--- config.mk ---
export PLATFORM = asap7
export DESIGN_NAME = bus_bridge
export DESIGN_NICKNAME = d
export VERILOG_FILES = /design/src/rtl/bus_bridge.sv
export SDC_FILE = /design/constraint.sdc
export NUM_CORES = 1
export LEC_CHECK = 0
export BUFFER_PORTS_ARGS = -buffer_cell BUFx4_ASAP7_75t_R
export CORE_ASPECT_RATIO = 1.1
export CORE_UTILIZATION = 35
export CORNER = TC
export CTS_BUF_LIST = BUFx16f_ASAP7_75t_R
export CTS_CLUSTER_SIZE = 25
export DETAILED_ROUTE_END_ITERATION = 8
export PLACE_DENSITY = 0.64
export SYNTH_ARGS = -nofsm -noshare
export SYNTH_HDL_FRONTEND = slang
export SYNTH_SLANG_ARGS = --single-unit
--- constraint.sdc ---
# times in ps, capacitances in fF
create_clock -name clock -period 240 [get_ports clock]
set_input_delay 12 -clock clock [delete_from_list [all_inputs] [get_ports clock]]
set_output_delay 12 -clock clock [all_outputs]
set_load 1 [all_outputs]
--- src/rtl/bus_bridge.sv ---
// Bridges a fetch port and a load/store port onto one ready/valid beat bus.
// Memory port has fixed priority; a single transaction is in flight at a time.
module bus_bridge (
    input  logic        clock,
    input  logic        reset,
    input  logic        if_req_valid,
    input  logic [63:0] if_addr,
    output logic        if_resp_valid,
    output logic [31:0] if_inst,
    input  logic        mem_req_valid,
    input  logic        mem_req_wen,
    input  logic [63:0] mem_addr,
    input  logic [63:0] mem_wdata,
    input  logic [7:0]  mem_wstrb,
    output logic        mem_resp_valid,
    output logic [63:0] mem_rdata,
    output logic        bus_req_valid,
    input  logic        bus_req_ready,
    output logic [63:0] bus_req_addr,
    output logic        bus_req_wen,
    output logic [63:0] bus_req_wdata,
    output logic [7:0]  bus_req_wstrb,
    input  logic        bus_resp_valid,
    output logic        bus_resp_ready,
    input  logic [63:0] bus_resp_rdata
);

    typedef enum logic [1:0] {IDLE, REQ, WAIT, DONE} state_e;

    state_e      state_q, state_d;
    logic        port_mem_q, port_mem_d;
    logic        word_hi_q, word_hi_d;
    logic        wen_q, wen_d;
    logic [63:0] addr_q, addr_d;
    logic [63:0] wdata_q, wdata_d;
    logic [7:0]  wstrb_q, wstrb_d;
    logic [31:0] if_inst_q, if_inst_d;
    logic [63:0] mem_rdata_q, mem_rdata_d;

    always_ff @(posedge clock) begin
        if (reset) begin
            state_q     <= IDLE;
            port_mem_q  <= 1'b0;
            word_hi_q   <= 1'b0;
            wen_q       <= 1'b0;
            addr_q      <= '0;
            wdata_q     <= '0;
            wstrb_q     <= '0;
            if_inst_q   <= '0;
            mem_rdata_q <= '0;
        end else begin
            state_q     <= state_d;
            port_mem_q  <= port_mem_d;
            word_hi_q   <= word_hi_d;
            wen_q       <= wen_d;
            addr_q      <= addr_d;
            wdata_q     <= wdata_d;
            wstrb_q     <= wstrb_d;
            if_inst_q   <= if_inst_d;
            mem_rdata_q <= mem_rdata_d;
        end
    end

    always_comb begin
        state_d        = state_q;
        port_mem_d     = port_mem_q;
        word_hi_d      = word_hi_q;
        wen_d          = wen_q;
        addr_d         = addr_q;
        wdata_d        = wdata_q;
        wstrb_d        = wstrb_q;
        if_inst_d      = if_inst_q;
        mem_rdata_d    = mem_rdata_q;
        bus_req_valid  = 1'b0;
        bus_resp_ready = 1'b0;
        if_resp_valid  = 1'b0;
        mem_resp_valid = 1'b0;

        case (state_q)
            IDLE: begin
                if (mem_req_valid) begin
                    state_d    = REQ;
                    port_mem_d = 1'b1;
                    addr_d     = mem_addr & ~64'h7;
                    word_hi_d  = mem_addr[2];
                    wen_d      = mem_req_wen;
                    wdata_d    = mem_wdata;
                    wstrb_d    = mem_req_wen ? mem_wstrb : 8'h00;
                end else if (if_req_valid) begin
                    state_d    = REQ;
                    port_mem_d = 1'b0;
                    addr_d     = if_addr & ~64'h7;
                    word_hi_d  = if_addr[2];
                    wen_d      = 1'b0;
                    wdata_d    = '0;
                    wstrb_d    = 8'h00;
                end
            end
            REQ: begin
                bus_req_valid = 1'b1;
                if (bus_req_ready) state_d = WAIT;
            end
            WAIT: begin
                bus_resp_ready = 1'b1;
                if (bus_resp_valid) begin
                    state_d = DONE;
                    // Write responses only complete the transaction; their data is dropped.
                    if (!port_mem_q)
                        if_inst_d = word_hi_q ? bus_resp_rdata[63:32] : bus_resp_rdata[31:0];
                    else if (!wen_q)
                        mem_rdata_d = bus_resp_rdata;
                end
            end
            DONE: begin
                if_resp_valid  = !port_mem_q;
                mem_resp_valid = port_mem_q;
                state_d        = IDLE;
            end
            default: state_d = IDLE;
        endcase
    end

    assign bus_req_addr  = addr_q;
    assign bus_req_wen   = wen_q;
    assign bus_req_wdata = wdata_q;
    assign bus_req_wstrb = wstrb_q;
    assign if_inst       = if_inst_q;
    assign mem_rdata     = mem_rdata_q;

endmodule

==> impl_metrics.toml <==
[detailed_routing]
route.detailed.drc = 0
routed_wire_length_per_instance_um = 2.321
wirelength_um = 5648
drt_pass_1_iters = 4
dr_vias_cell = 6.564
routed_vias = 15970
first_iter_violations = 243
ant_nets = 0

[power]
finalPower_uw = 3296
cellLeakagePower_uw = 0.2754
vdd_ir_drop_max_mv = 7.707
cellPowerDensity_nw_per_um2 = 12140

[worst_setup_path]
timing.critical_path.arrival_ps = 320
reg2reg_from = "state_q[1]"
crit_fanout = 11
path_common_cell = "BUFx12f"
worst_path_max_delay_cell = "DFFHQNx3"
worst-r2r-cell-count = 8
crit_path_from = "state_q[1]"
timing.setup.critical_path_class = "register to register"
path_cells = "BUFx6f, BUFx12f, BUFx12f, AND2x4, OAI21x1, BUFx6f, BUFx12f, AOI211x1"
worst_ep_required_time_ps = 289
critical_path.startpoint_type = "register"
worstSetupEndpointType = "register"
critical_path.max_stage_delay_ps = 65

[floorplan]
fp.dieArea_um2 = 594.2
die_height_um = 25.47
die_width_um = 23.33
core_area_um2 = 494.0
ios = 508
num_rows = 86
start_util_pct = 35.47

[final_layout]
ratio_of_cells_with_drive_above_1_in_the_final_layout_pct = 57.54
final_nets = 2523
final_util_pct = 54.95
fill_cell_instance_count_of_the_final_layout = 2364
synthToLayoutAreaGrowth_pct = 54.92
commonest_non_fill_non_tap_cells_in_the_layout = "BUFx4, INVx1, BUFx2, DFFHQNx1, OA211x2"
num_antenna_cells = 0
final_cell_count_no_fill = 2433
layout_commonest_cell = "BUFx4"

[worst_hold_path]
min_from = "mem_wstrb[0]"
worstHoldPathType = "primary input to register"
worst_hold_path.num_cells = 4

[synth]
synth-warning-count = 1
syn_area_um2 = 175.2
postSynthRegisterBits = 234
synth_sequential_area_ratio_pct = 38.94
synth_top_area_cell = "DFFHQNx1"
synth_cell_types = 26
synthesis.instances = 1414
synth_area_leaders = "DFFHQNx1, INVx1, AOI211x1"
synth_top_area_share_pct = 38.94
postSynthAreaPerCell_um2 = 0.1239

[job]
cap_violations = 0

[sta]
max_freq_mhz = 3696
worst_clock_skew_ps = 5.417
timing.final.crit_share_pct = 112.7
fin_hold_viols = 0
setup_viol_count_final = 214
slew_violations = 0
grt_setup_unrepaired = "true"
fin_ws_ps = -30.60
tightest_slew_ps = 187.3
slew_limit_headroom_pct = 41.48
post-route-min-period_ps = 270.6

[clock_tree]
clock_sinks = 234
htree_levels = 1
cts_buffer_depth = 3
cts_made_buffers = 15
clock_latency_ps = 70
clock_pin_slew_reported_for_the_worst_setup_and_hold_paths_after_clock_tree_synthesis_ps = 16
clk_root_buffer_cell = "BUFx16f"
tritoncts = "built"

[place]
port_buffers = 500
post-place-cells = 2028
place_congestion = 0.5697
detailedPlacementHpwl_um = 3834

[grt]
wire_length_of_the_first_global_routing_pass_um = 8186
track_usage_pct = 10.70
grt_start_max_net_pins = 61
grt.overflow.total = 0
number_of_global_route_vias_before_repair = 15380

[run_status]
outcome = "finished with violations"
failing_checks = "setup timing"
-- metrics by stage --
stage	worst slack [ps]	instance area, um2	setup TNS, ps	hold WS (ps)
after global routing	-39.23	271.5	-5491	0.1400
after floorplan	5.033	175.3	0	26.57
after detailed placement	-3.939	229.8	-130.8	55.83
final	-30.60	271.5	-3525	3.509
after CTS	-33.11	263.9	-3230	0.01143
after global placement	-3.056	229.8	-72.30	55.42
-- Yosys cell counts --
cell type / n
OR5x1: 15
AND2x2: 77
AND4x1: 1
TIELOx1: 1
AOI211x1: 94
BUFx12f: 1
BUFx3: 13
OR3x1: 2
INVx1: 393
AO33x2: 1
DFFHQNx1: 234
NAND2x2: 1
BUFx2: 107
BUFx6f: 7
OR2x2: 49
NAND3x1: 1
AO32x1: 8
AND3x1: 4
NOR2x1: 2
OA31x2: 32
OAI22x1: 64
NAND2x1: 95
OR4x1: 49
OA21x2: 35
OAI21x1: 1
OA211x2: 127
-- sequential cells by signal, summed over array words and instances (netlist names) --
register / count
bus_req_wdata: 64
mem_rdata: 64
bus_req_addr: 61
if_inst: 32
bus_req_wstrb: 8
state_q: 2
bus_req_wen: 1
port_mem_q: 1
word_hi_q: 1
-- power by group --
part | total (uW) | internal, uW | leakage, uW | switching [uW]
Sequential | 1320 | 1270 | 0.0523 | 50.7
Combinational | 1040 | 607 | 0.214 | 436
Clock | 934 | 479 | 0.00907 | 455
Total | 3300 | 2350 | 0.275 | 942
-- worst paths after layout --
check	end	slack, ps
worst max register to register	bus_req_addr[44]	-31
worst max-delay path	bus_req_addr[44]	-31
worst min register to register	bus_req_addr[38]	58
worst min-delay path	bus_req_wstrb[0]	4
-- critical path, delay by kind of cell, from the launching register on --
kind	cells	cell delay (ps)
AOI/OAI and AO/OA	2	35
and+or+nand+nor	1	21
DFF	1	65
buffers and inverters	5	115
-- metal layers --
layer	vias up	global-route usage (%)	share of wire, %	routed length (um)
M6	0	0	0	0
M2	8351	22.92	35	1985
M3	1074	21.05	47	2644
M1	6250	-	-	-
M7	-	0	0	0
M4	294	5.293	13	731
M5	0	3.113	5.1	287
-- cells by family (layout without fill, tap and decap cells) --
logic type | count (synthesis) | in the layout | share of synthesized area [%]
compound gates | 362 | 362 | 29.88
buf+inv | 521 | 1365 | 15.64
flops | 234 | 234 | 38.94
other cells | 1 | 3 | 0.02496
simple gates | 296 | 297 | 15.52
-- cell type report --
class                           instances  area (um2)  share of cell area, %
Clock inverter                         10       1.006                 0.3706
Clock buffer                           16       5.132                  1.890
Tap cell                              172       5.016                  1.847
Multi-Input combinational cell        659       79.97                  29.46
Tie cell                                3      0.1312                0.04834
Timing Repair Buffer                  946       94.68                  34.88
Sequential cell                       234       68.29                  25.16
Inverter                              393       17.25                  6.353
-- timing repair --
item	CTS	global route
pin swaps	2	8
hold buffers	329	3
resized for setup	45	86
endpoints found under the setup margin	153	228
cloned	7	18
setup buffers	5	18
hold endpoints to repair	169	3
Note: power is estimated with default switching activity, not from simulation.
